==> config.mk <==
export PLATFORM = ihp-sg13g2
export DESIGN_NAME = fifo_wptr_full
export DESIGN_NICKNAME = d
export VERILOG_FILES = /design/src/rtl/fifo_wptr_full.sv
export SDC_FILE = /design/constraint.sdc
export NUM_CORES = 1
export LEC_CHECK = 0
export ABC_AREA = 1
export BUFFER_PORTS_ARGS = -buffer_cell sg13g2_buf_1
export CORE_AREA = 30 30 102 105
export CTS_CLUSTER_DIAMETER = 150
export CTS_CLUSTER_SIZE = 4
export DETAILED_ROUTE_END_ITERATION = 8
export DIE_AREA = 0 0 132 135
export SLEW_MARGIN = 20
export SYNTH_ARGS = -nofsm -noshare
export SYNTH_HDL_FRONTEND = slang
export SYNTH_SLANG_ARGS = --single-unit
==> constraint.sdc <==
create_clock -name clk -period 3.3 [get_ports clk]
set_input_delay 0.66 -clock clk [delete_from_list [all_inputs] [get_ports clk]]
set_output_delay 0.66 -clock clk [all_outputs]
set_load 0.05 [all_outputs]
==> src/rtl/fifo_wptr_full.sv <==
// fifo_wptr_full -- write-domain pointer / full-flag stage of the async FIFO.
//
// Turns write requests into RAM write enables and addresses, and exports a
// Gray-coded write pointer to the read domain. The read domain's Gray pointer
// is brought in through a two-flop synchroniser. The full flag, fill level
// and sticky overflow flag are derived from that synchronised pointer.
//
// Optional build macro: FIFO_WPTR_AFULL_EN adds the registered walmost_full
// output (fill level >= AFULL_THRESH).
//
// Ports:
//   clk              in   write clock
//   rst              in   asynchronous, active-high reset
//   winc             in   write request
//   rptr_gray_async  in   read-domain Gray pointer (asynchronous to clk)
//   wen              out  write accept (winc & ~wfull), RAM write enable
//   waddr            out  RAM write address
//   wptr_gray        out  registered Gray write pointer to the read domain
//   wfull            out  registered full flag
//   wcount           out  registered fill level, 0..2**ADDR_W
//   wr_overflow      out  sticky: a write was attempted while full
//   walmost_full     out  registered almost-full (FIFO_WPTR_AFULL_EN only)
module fifo_wptr_full #(
  parameter int ADDR_W       = 4,
  parameter int AFULL_THRESH = 12
) (
  input  logic              clk,
  input  logic              rst,
  input  logic              winc,
  input  logic [ADDR_W:0]   rptr_gray_async,
  output logic              wen,
  output logic [ADDR_W-1:0] waddr,
  output logic [ADDR_W:0]   wptr_gray,
  output logic              wfull,
  output logic [ADDR_W:0]   wcount,
`ifdef FIFO_WPTR_AFULL_EN
  output logic              walmost_full,
`endif
  output logic              wr_overflow
);

  localparam logic [ADDR_W:0] AFULL_TH = AFULL_THRESH[ADDR_W:0];

  logic [ADDR_W:0] wbin_q, wbin_d;
  logic [ADDR_W:0] wptr_gray_q, wptr_gray_d;
  logic [ADDR_W:0] rq1_q, rq1_d;
  logic [ADDR_W:0] rq2_q, rq2_d;
  logic [ADDR_W:0] wcount_q, wcount_d;
  logic            wfull_q, wfull_d;
  logic            wr_overflow_q, wr_overflow_d;
  logic [ADDR_W:0] rbin;

  // Accept decision uses only the registered full flag; since wfull only
  // clears after the read pointer has been synchronised, it is conservative.
  assign wen   = winc & ~wfull_q;
  assign waddr = wbin_q[ADDR_W-1:0];

  always_comb begin
    rbin = '0;
    // Gray -> binary: each bit is the XOR of all Gray bits at or above it.
    for (int i = 0; i <= ADDR_W; i++) rbin[i] = ^(rq2_q >> i);

    rq1_d         = rptr_gray_async;
    rq2_d         = rq1_q;
    wbin_d        = wbin_q + {{ADDR_W{1'b0}}, wen};
    wptr_gray_d   = wbin_d ^ (wbin_d >> 1);
    // Full when the next write pointer has lapped the read pointer: top two
    // Gray bits inverted, the rest equal.
    wfull_d       = (wptr_gray_d == {~rq2_q[ADDR_W:ADDR_W-1], rq2_q[ADDR_W-2:0]});
    wcount_d      = wbin_d - rbin;
    wr_overflow_d = wr_overflow_q | (winc & wfull_q);
  end

  always_ff @(posedge clk or posedge rst) begin
    if (rst) begin
      wbin_q        <= '0;
      wptr_gray_q   <= '0;
      rq1_q         <= '0;
      rq2_q         <= '0;
      wfull_q       <= 1'b0;
      wcount_q      <= '0;
      wr_overflow_q <= 1'b0;
    end else begin
      wbin_q        <= wbin_d;
      wptr_gray_q   <= wptr_gray_d;
      rq1_q         <= rq1_d;
      rq2_q         <= rq2_d;
      wfull_q       <= wfull_d;
      wcount_q      <= wcount_d;
      wr_overflow_q <= wr_overflow_d;
    end
  end

  assign wptr_gray   = wptr_gray_q;
  assign wfull       = wfull_q;
  assign wcount      = wcount_q;
  assign wr_overflow = wr_overflow_q;

`ifdef FIFO_WPTR_AFULL_EN
  logic walmost_full_q, walmost_full_d;

  always_comb begin
    walmost_full_d = (wcount_d >= AFULL_TH);
  end

  always_ff @(posedge clk or posedge rst) begin
    if (rst) walmost_full_q <= 1'b0;
    else     walmost_full_q <= walmost_full_d;
  end

  assign walmost_full = walmost_full_q;
`else
  logic unused_afull;
  assign unused_afull = ^AFULL_TH;
`endif

endmodule

After elaboration in Yosys (flattened, before gate mapping):

Cells that the tools add are included.

* add/sub/neg operators: 2
* equal/unequal tests: 1
* bitwise logic cells: 6
* reductions and logical operators: 5

Operator list (number)
* $reduce_xor A5 Y1: 5
* $add A5 B1 Y5: 1
* $eq A5 B5 Y1: 1
* $sub A5 B5 Y5: 1
* $xor A5 B4 Y5: 1
* $and A1 B1 Y1: 2
* $not A2 Y2: 1
* $not A1 Y1: 1
* $or A1 B1 Y1: 1

* flip-flop bits (word level): 27
* output and inout bits: 17
* word-level logic and storage cells: 21

Logic depth before layout (Yosys ltp):

Gate-level depths: netlist of the first run.

* depth after elaboration: 5
* depth in mapped cells: 15
* depth with buffers taken out: 15

Worst setup path before layout of the first run:

OpenSTA, ideal clock, no wires.

* path type: input port to flip-flop
* start point: in winc
* end point: reg wcount_q[4], in the netlist wcount[4]
* setup time: 0.118 ns
* arrival: 1.694 ns
* path slack: 1.487 ns
* cell stages on the path: 13
* cells stage by stage: inv_2 nor2_2 nand3_1 nand2_1 xnor2_1 nand2_1 nand2_2 nand2_2 nand2_2 nand2_2 nand2_2 nand2_2 nand2_2

* word-level cells in the longest chain between the ends: 3

RTL lines
* start, declared: RTL line 29 `input logic winc,`
* $and A1 B1 Y1: RTL line 55 `assign wen = winc & ~wfull_q;`
* net wen: RTL line 31 `output logic wen,`
* $add A5 B1 Y5: RTL line 65 `wbin_d = wbin_q + {{ADDR_W{1'b0}}, wen};`
* $sub A5 B5 Y5: RTL line 70 `wcount_d = wbin_d - rbin;`
* net wcount_d[4]: RTL line 48 `logic [ADDR_W:0] wcount_q, wcount_d;`
* end signal, assigned: RTL line 89 `wcount_q <= wcount_d;`
* end, declared: RTL line 48

The timed path passes the listed nets, and every way through them passes these cells.

Final worst setup path of the first run:

* start point: in winc
* end point: out wen

* word-level cells in the longest chain between the ends: 1

RTL lines (RTL line)
* $and A1 B1 Y1: 55
* end, declared: 31

No other way between the ends.

==> run_results.csv, run 1 <==
group,metric,value,unit
job,max_cap_violations,0,
timing,hold_fails_final_rpt,0,
clocking,htreeDepth,2,
route,route.detailed.drc,0,
timing,finalSetupViolCount,0,
timing,worst_slew_pin_slew,0.299,ns
route,routed-via-count,664,
power_and_ir_drop,total_leakage_power,189,nW
route,first_iter_violations,5,
placed_design,place_area,2160,um2
finish,final-seq-area,1270,um2
finish,nNetsFinal,135,
clocking,cts_clk_pin_slew_worst_paths,0.05,ns
synth,synthCells,93,
floorplan,num_io_pins,25,
critical_path,timing.critical_path.arrival,1.09,ns
clocking,post_cts.repair.setup_buffers,0,
timing,worst_clock_skew,0.00469,ns
clocking,worst_skew_pair.late_latency,0.19,ns
placed_design,dp_cells,120,
placed_design,place_worst_setup_slack,1.48,ns
timing,whs,0.197,ns
timing,worst_slack,1.55,ns
critical_path,critPathCaptureType,"primary output",
timing,max_freq,0.570,GHz
synth,ys_seq_area_share,64.8,%
clocking,cts_tree,"done",
synth,synthDistinctLibCells,14,
clocking,cts-root-to-sink-buffers,2,
power_and_ir_drop,maximum_vdd_drop,2.61,mV
floorplan,die_area,17800,um2
grt,number_of_global_route_vias_before_repair,709,
critical_path,criticalPathCategory,"in -> out",
critical_path,critical_path_peak_fanout,5,
critical_path,timing.critical_path.max_delay_family,"buffers and inverters",
route,drt_pass_1_iters,4,
route,routed-wl-metal3,1370,um
route,detail_route.vias_per_cell,5.23,
clocking,cts-buffers-inserted,5,
grt,grt_overflow_total,0,
critical_path,critical-path-slowest-cell,"sg13g2_buf_1",
power_and_ir_drop,power_density,546,nW/um2
finish,multi_input_comb_area,635,um2
floorplan,n_tap_cell,0,
placed_design,detailedPlacementHpwl,2410,um
route,routed_wl,2830,um
floorplan,start_util,38.3,%
synth,synthesis.area,1970,um2
critical_path,worst_path_largest_cell_delay,0.24,ns
placed_design,io_buffers,24,
synth,yosys_register_bits,26,
power_and_ir_drop,report.power.total,1.23,mW
synth,mappedNetlistNets,101,
timing,max_slew_margin,88.1,%
route,wire_length_on_metal2,1430,um
finish,fin_util,43.7,%
finish,fin_cells,127,
timing,final.period_utilization,53.2,%
placed_design,routabilityCongestion,0.502,
clocking,postCtsHoldBufs,0,
critical_path,crit_path_frequent_cell,"sg13g2_buf_1",
floorplan,fp.dieW,132,um
critical_path,worst_setup_path_start_kind,"input port",
status,status,"finished, final reports clean",
timing,timing_max_transition_violations_final,0,
grt,grt_antenna_before_repair,0,
floorplan,die_height,135,um
timing,unrepaired_setup_endpoints_after_global_routing,"false",
timing,period_minus_slack,1.75,ns
min_path,hold_class,"reg -> reg",
grt,grt_usage,2.43,%
finish,fin_area,2250,um2
route,route.metal4.wl,21,um
clocking,gates_resized_cts_repair,0,
critical_path,cp_data_required_time,2.64,ns
finish,fraction_of_layout_cells_with_a_size_suffix_above_1,12.6,%
grt,pin_count_of_the_biggest_net_entering_global_routing,9,
finish,antennaDiodeCount,0,
critical_path,timing.critical_path.cells,"buf_1, inv_2, nor2_2, buf_1",
floorplan,core_area,5140,um2
timing,timing.setup.tns,0,ns
synth,synth_warnings,1,
timing,drv_fanout,0,
clocking,clock_tree.root_cell,"sg13g2_buf_4",
clocking,number_of_clock_sinks_seen_by_cts,26,
route,detail-route-antenna-nets,0,
floorplan,fp-row-count,19,
finish,filler_cell_count,320,
synth,per_instance_average_area_after_synthesis,21.1,um2
critical_path,timing.critical_path.buf_inv,3,
route,drt-wirelength-per-cell,22.3,um
finish,area_growth,14.2,%
grt,grt_first_pass_wirelength,4490,um
## logic make-up (layout without fill, tap and decap cells)
group	Yosys count	count (layout)	share of synthesized area, %
AO/OA/AOI/OAI	2	2	1.11
XOR/XNOR	22	22	16.2
buffers and inverters	10	44	2.95
flip-flops	26	26	64.8
AND/OR/NAND/NOR	33	33	14.9
## cell usage in the layout (no fill, tap or decap), drive strengths merged
master and instances:
buf 32, dfrbpq 26, nand2 21, xnor2 14, inv 12, xor2 8, nand3 5, nand2b 4
o21ai 1, nor3 1, a21o 1, nor2 1, nand4 1
## synthesized netlist by cell type (all sizes together)
cell / n / area share (%)
nor3: 1 / 0.46
nand4: 1 / 0.55
xor2: 8 / 5.9
o21ai: 1 / 0.46
nor2: 1 / 0.55
nand2: 21 / 9.2
nand3: 5 / 2.3
inv: 10 / 3.0
dfrbpq: 26 / 65
xnor2: 14 / 10
nand2b: 4 / 1.8
a21o: 1 / 0.65
## where the power goes
group / switching [mW] / internal [mW]
Combinational: 0.343 / 0.157
Sequential: 0.0306 / 0.576
Clock: 0.0616 / 0.0577
Total: 0.435 / 0.791
## flip-flops by register name (all words and copies together) (netlist names)
name	count
rq2_q	5
rq1_q	5
wfull	1
wcount	5
wr_overflow	1
wbin_q	5
wptr_gray	4
## metal layers
metal   part of all wire [%]  vias up  track usage (%)
Metal1                     -      377                -
Metal2                    51      283             5.81
Metal3                    49        4             4.10
Metal4                  0.74        0                0
Metal5                     0        -                0
## worst reg2reg max path, delay by kind of cell (launching register included)
kind | cells | stage delay [ns]
XOR/XNOR | 1 | 0.27
flip-flops | 1 | 0.22
AND/OR/NAND/NOR | 12 | 0.80
## area by class of cell
class	instances	share of cell area, %
clock buffers	5	3.23
clock inverters	2	0.485
inverters	10	2.58
multi-input cells	57	28.3
flip-flops and latches	26	56.7
repair buffers	27	8.72
## path summary, 6_finish.rpt
kind / start / slack (ns) / endpoint / cells past startpoint
worst max-delay path: winc / 1.55 / wen / 4
worst min-delay path: rq1_q[0] / 0.20 / rq2_q[0] / 0
worst max register to register: rq2_q[4] / 1.91 / wcount[4] / 13
worst min register to register: rq1_q[0] / 0.20 / rq2_q[0] / 0
max in group asynchronous: rst / 1.78 / wptr_gray[0] / 5
min in group asynchronous: rst / 0.76 / rq1_q[4] / 2
Power figures use the tool's default switching activity.
==> run 2, diff against run 1 <==
- clock period: 3.3 -> 1.84 ns (I/O delays scaled with it)
==> run_results.csv, run 2 (same netlist as run 1, synthesis figures left out) <==
group,metric,value,unit
grt,grt_antenna_before_repair,0,
min_path,hold_class,"reg -> reg",
route,route.metal4.wl,16,um
route,routed-wl-metal3,1400,um
grt,grt_usage,2.48,%
finish,layout_commonest_cell,"sg13g2_buf_1",
floorplan,start_util,38.3,%
route,first_iter_violations,15,
timing,worst_slack,0.446,ns
status,status,"finished, final reports clean",
grt,grt_first_pass_wirelength,4540,um
grt,grt_overflow_total,0,
clocking,clock_tree.root_cell,"sg13g2_buf_4",
floorplan,num_io_pins,25,
critical_path,critical_path_peak_fanout,5,
clocking,worst_skew_pair.late_latency,0.19,ns
critical_path,worst_setup_path_start_kind,"flop",
floorplan,fp.dieW,132,um
route,route.detailed.drc,0,
placed_design,io_buffers,24,
floorplan,core_area,5140,um2
route,detail-route-antenna-nets,0,
timing,final.period_utilization,75.7,%
timing,worst_clock_skew,0.00212,ns
timing,max_freq,0.718,GHz
route,detail_route.vias_per_cell,5.06,
route,wire_length_on_metal2,1610,um
timing,period_minus_slack,1.39,ns
critical_path,criticalPathCategory,"reg -> reg",
timing,unrepaired_setup_endpoints_after_global_routing,"false",
power_and_ir_drop,power_density,983,nW/um2
critical_path,timing.critical_path.arrival,1.47,ns
route,drt_pass_1_iters,3,
timing,max_slew_margin,88.8,%
finish,antennaDiodeCount,0,
floorplan,fp-row-count,19,
route,routed_wl,3020,um
finish,fin_util,43.9,%
floorplan,n_tap_cell,0,
timing,hold_fails_final_rpt,0,
clocking,cts_clk_pin_slew_worst_paths,0.05,ns
clocking,htreeDepth,2,
placed_design,place_worst_setup_slack,0.302,ns
timing,drv_fanout,0,
clocking,post_cts.repair.setup_buffers,0,
critical_path,cp_data_required_time,1.92,ns
grt,pin_count_of_the_biggest_net_entering_global_routing,8,
placed_design,detailedPlacementHpwl,2500,um
clocking,cts-root-to-sink-buffers,2,
job,max_cap_violations,0,
timing,timing.setup.tns,0,ns
finish,mostFrequentLayoutCells,"sg13g2_buf_1, sg13g2_dfrbpq_1, sg13g2_xnor2_1",
finish,nNetsFinal,136,
critical_path,critPathCaptureType,"flop",
route,drt-wirelength-per-cell,23.6,um
placed_design,routabilityCongestion,0.496,
timing,finalSetupViolCount,0,
clocking,cts-buffers-inserted,5,
clocking,number_of_clock_sinks_seen_by_cts,26,
clocking,postCtsHoldBufs,0,
clocking,cts_tree,"done",
timing,timing_max_transition_violations_final,0,
timing,worst_slew_pin_slew,0.281,ns
clocking,gates_resized_cts_repair,0,
grt,number_of_global_route_vias_before_repair,674,
power_and_ir_drop,maximum_vdd_drop,3.58,mV
floorplan,die_height,135,um
route,routed-via-count,648,
power_and_ir_drop,total_leakage_power,190,nW
floorplan,die_area,17800,um2
finish,fraction_of_layout_cells_with_a_size_suffix_above_1,12.5,%
finish,area_growth,14.6,%
==> run 2: per-layer routing <==
metal   GRT usage [%]  part of all wire (%)  vias up
Metal5              0                     0        -
Metal3           4.22                    46        4
Metal2           5.89                    53      266
Metal4              0                  0.53        0
Metal1              -                     -      378
==> run 2: where the power goes <==
group          switching [mW]  internal [mW]
sequential             0.0594           1.03
clock                   0.114          0.104
combinational           0.623          0.282
==> run 2: final timing paths <==
path | startpoint | end | slack (ns) | depth (start not counted)
setup / recovery | rq2_q[4] | wcount[4] | 0.45 | 13
hold / removal | rq1_q[2] | rq2_q[2] | 0.20 | 0
setup reg to reg | rq2_q[4] | wcount[4] | 0.45 | 13
hold reg to reg | rq1_q[2] | rq2_q[2] | 0.20 | 0
max in group asynchronous | rst | wcount[2] | 1.09 | 3
min in group asynchronous | rst | wptr_gray[2] | 0.49 | 2
==> run 2: area by class of cell <==
cell class              instances  area, um2
fillers                       317       2880
flip-flops and latches         26       1270
multi-input cells              57        635
repair buffers                 28        203
clock buffers                   5       72.6
inverters                      10       58.1
clock inverters                 2       10.9
==> run 2: through the flow <==
| step | area (um2) | power [mW] | std cells | hold WS [ns] |
|---|---|---|---|---|
| floorplan | 1970 | 1.82 | 93 | 0.184 |
| CTS | 2250 | 2.24 | 128 | 0.199 |
| detailed placement | 2170 | 2.02 | 121 | 0.184 |
| finish | 2250 | 2.21 | 128 | 0.196 |
| global placement | 2170 | 2.01 | 121 | 0.184 |
| global route | 2250 | 2.33 | 128 | 0.201 |
==> run 2: critical path, stage by stage, from the launching register on <==
cell             delay, ns
sg13g2_dfrbpq_1       0.22
sg13g2_xnor2_1        0.26
sg13g2_nand2b_1       0.13
sg13g2_nand2_1        0.05
sg13g2_nand2_1        0.05
sg13g2_nand2_1        0.06
sg13g2_nand2_1        0.09
sg13g2_nand2_1        0.06
sg13g2_nand2_2        0.06
sg13g2_nand2_2        0.04
sg13g2_nand2_2        0.07
sg13g2_nand2_2        0.05
sg13g2_nand3_1        0.09
sg13g2_nand2_2        0.04
==> run 3, diff against run 2 <==
- ABC_AREA: 1 -> 0
- CORE_AREA: 30 30 102 105 -> 30 30 110 113
- DIE_AREA: 0 0 132 135 -> 0 0 140 143
- clock period: 1.84 -> 1.2 ns (I/O delays scaled with it)
==> run_results.csv, run 3 <==
group,metric,value,unit
status,status,"complete, but fails checks",
status,violated_checks,"negative setup slack",
grt,metal4_usage,0.0233,%
critical_path,worst_path_largest_cell_delay,0.23,ns
job,max_cap_violations,0,
synth,synthXorXnorAreaFrac,14.8,%
synth,synth_comb_area_leader,"simple AND/OR/NAND/NOR gates",
critical_path,worst_setup_path_start_kind,"flop",
floorplan,die_height,143,um
synth,ys_seq_area_share,52.1,%
synth,synthesis.area,2440,um2
grt,number_of_global_route_vias_before_repair,1169,
clocking,cts_clk_pin_slew_worst_paths,0.05,ns
clocking,number_of_clock_sinks_seen_by_cts,26,
critical_path,critical-path-slowest-cell,"sg13g2_a221oi_1",
synth,most_used_flip_flop_cell_after_synthesis,"sg13g2_dfrbpq_1",
power_and_ir_drop,power_density,1280,nW/um2
clocking,htreeDepth,2,
timing,period_minus_slack,1.45,ns
clocking,postCtsHoldBufs,0,
timing,max_freq,0.688,GHz
power_and_ir_drop,maximum_vdd_drop,8.13,mV
timing,hold_fails_final_rpt,0,
grt,grt_first_pass_wirelength,7020,um
min_path,hold_start,"rptr_gray_async[2]",
finish,nNetsFinal,221,
critical_path,critPathCaptureType,"flop",
synth,yosys-top-cells-count,"sg13g2_dfrbpq_1, sg13g2_xnor2_1, sg13g2_a21oi_1, sg13g2_nor2_1, sg13g2_inv_1",
route,routed-wl-metal3,2020,um
power_and_ir_drop,power_frac_clock,8.8,%
timing,worst_clock_skew,0.00662,ns
route,route.metal4.wl,133,um
floorplan,die_area,20000,um2
power_and_ir_drop,report.power.total,4.00,mW
critical_path,ff2ff_setup_slack,-0.25,ns
critical_path,timing.critical_path.arrival,1.52,ns
route,route.detailed.drc,0,
synth,per_instance_average_area_after_synthesis,18.5,um2
power_and_ir_drop,combPwrFrac,48.6,%
synth,synth_warnings,1,
floorplan,fp-row-count,21,
critical_path,crit_path_frequent_cell,"sg13g2_mux2_1",
clocking,worst_skew_pair.late_latency,0.19,ns
grt,grt_usage,3.15,%
synth,top_cell_type_s_share_of_synthesized_area,52.1,%
route,drt-wirelength-per-cell,21.9,um
placed_design,dp_cells,197,
route,routed-via-count,1179,
finish,fraction_of_layout_cells_with_a_size_suffix_above_1,14.5,%
clocking,cts_tree,"done",
placed_design,io_buffers,24,
route,detail-route-antenna-nets,0,
finish,fin_cells,214,
min_path,hold_path_end,"rq1_q[2]",
synth,synth_compound_gate_area_share,8.54,%
finish,final-seq-area,1280,um2
finish,antennaDiodeCount,0,
route,drt_pass_1_iters,4,
critical_path,critical_path_peak_fanout,3,
finish,filler_cell_count,380,
finish,mostFrequentLayoutCells,"sg13g2_buf_1, sg13g2_xnor2_1, sg13g2_dfrbpq_1",
critical_path,regToRegEndpoint,"wcount[4]",
power_and_ir_drop,switchingPower,1.48,mW
floorplan,core_area,6330,um2
critical_path,reg2reg_depth,9,
synth,netlist.top_cell.by_area,"sg13g2_dfrbpq_1",
timing,worst_slack,-0.254,ns
finish,area_growth,27.5,%
clocking,clock_tree.root_cell,"sg13g2_buf_4",
power_and_ir_drop,seqPwrFrac,42.7,%
synth,synthDistinctLibCells,26,
synth,yosys_register_bits,26,
synth,synth_area_leaders,"sg13g2_dfrbpq_1, sg13g2_xnor2_1, sg13g2_a21oi_1",
critical_path,crit_reg_reg_startpoint,"wfull",
floorplan,fp.dieW,140,um
timing,max_slew_margin,90.7,%
min_path,timing.hold.worst_path_depth,1,
critical_path,timing.critical_path.buf_inv,2,
timing,unrepaired_setup_endpoints_after_global_routing,"true",
power_and_ir_drop,intPower,2.52,mW
floorplan,start_util,38.6,%
grt,use_metal2,7.82,%
synth,top_count_cell_post_synth,"sg13g2_dfrbpq_1",
route,detail_route.vias_per_cell,5.51,
clocking,cts-buffers-inserted,5,
timing,final.period_utilization,121,%
critical_path,timing.critical_path.cells,"nand2b_2, inv_8, mux2_1, mux2_1, a221oi_1, buf_1, a21o_1, nand4_1, xor2_1",
synth,mappedNetlistNets,140,
route,routed_wl,4690,um
placed_design,routabilityCongestion,0.501,
finish,multi_input_comb_area,1050,um2
min_path,hold_class,"in -> reg",
finish,layout_commonest_cell,"sg13g2_buf_1",
placed_design,detailedPlacementHpwl,3770,um
critical_path,timing.critical_path.max_delay_family,"compound AO/OA/AOI/OAI gates",
timing,finalSetupViolCount,6,
critical_path,criticalPathCategory,"reg -> reg",
floorplan,num_io_pins,25,
clocking,cts-root-to-sink-buffers,2,
grt,grt_antenna_before_repair,0,
power_and_ir_drop,total_leakage_power,215,nW
floorplan,n_tap_cell,0,
placed_design,place_worst_setup_slack,-0.353,ns
timing,timing.setup.tns,-0.917,ns
route,wire_length_on_metal2,2540,um
grt,globalRoute.busiestLayer,"Metal2",
grt,pin_count_of_the_biggest_net_entering_global_routing,9,
critical_path,cp_data_required_time,1.27,ns
grt,grt_overflow_total,0,
grt,grt.metal3_usage,5.09,%
power_and_ir_drop,sw_frac_of_total,37.1,%
timing,timing_max_transition_violations_final,0,
timing,worst_slew_pin_slew,0.234,ns
synth,synthCells,132,
synth,synth_simple_gate_area_share,17.8,%
route,first_iter_violations,71,
timing,drv_fanout,0,
synth,muxShareOfSynthArea,1.48,%
-- run 3: worst max-delay path by stage --
stage | from | to | slack, ns | cells after the start
global placement | winc | wcount[4] | -0.27 | 10
global route | wfull | wcount[4] | -0.36 | 9
detailed placement | winc | wcount[4] | -0.35 | 10
finish | wfull | wcount[4] | -0.25 | 9
CTS | wfull | wcount[4] | -0.25 | 9
floorplan | wfull | wcount[4] | -0.37 | 8
-- run 3: logic make-up (layout without fill, tap and decap cells) --
kind of cell	Yosys count	after routing
AND/OR/NAND/NOR	45	45
XOR/XNOR	25	25
flip-flops	26	26
multiplexers	2	2
buffers and inverters	14	96
AO/OA/AOI/OAI	20	20
-- run 3: power groups by stage --
stage / registers, mW / clock network [mW] / logic, mW
4_1_cts: 1.71 / 0.367 / 1.88
3_3_place_gp: 1.71 / 0 / 1.80
5_1_grt: 1.73 / 0.396 / 2.09
6_report: 1.71 / 0.350 / 1.94
3_5_place_dp: 1.73 / 0 / 1.85
2_1_floorplan: 2.13 / 0 / 0.881
-- run 3: through the flow --
stage          cell area, um2  hold slack (ns)  util, %
2_1_floorplan            2460            0.184        -
3_3_place_gp             2930            0.184     46.3
3_5_place_dp             2930            0.185     46.3
4_1_cts                  3050            0.108     48.3
5_1_grt                  3120           0.0946     49.3
6_report                 3120            0.120     49.3
-- run 3: area by class of cell --
type                            instances  area share, %
Clock buffer                            6           2.56
Sequential cell                        26           41.2
Clock inverter                          2          0.349
Multi-Input combinational cell         92           33.8
Timing Repair Buffer                   79           20.0
Inverter                                9           2.04
-- run 3: timing repair --
item,4_1_cts,5_1_grt
endpoints found under the setup margin,6,10
pin swaps,7,7
hold endpoints to repair,0,0
setup buffers,4,6
gates resized for setup,3,10
-- run 3: per-layer routing --
metal   up-vias  share of wire (%)
Metal2      517                 54
Metal3       28                 43
Metal4        0                2.8
Metal1      634                  -
Metal5        -                  0
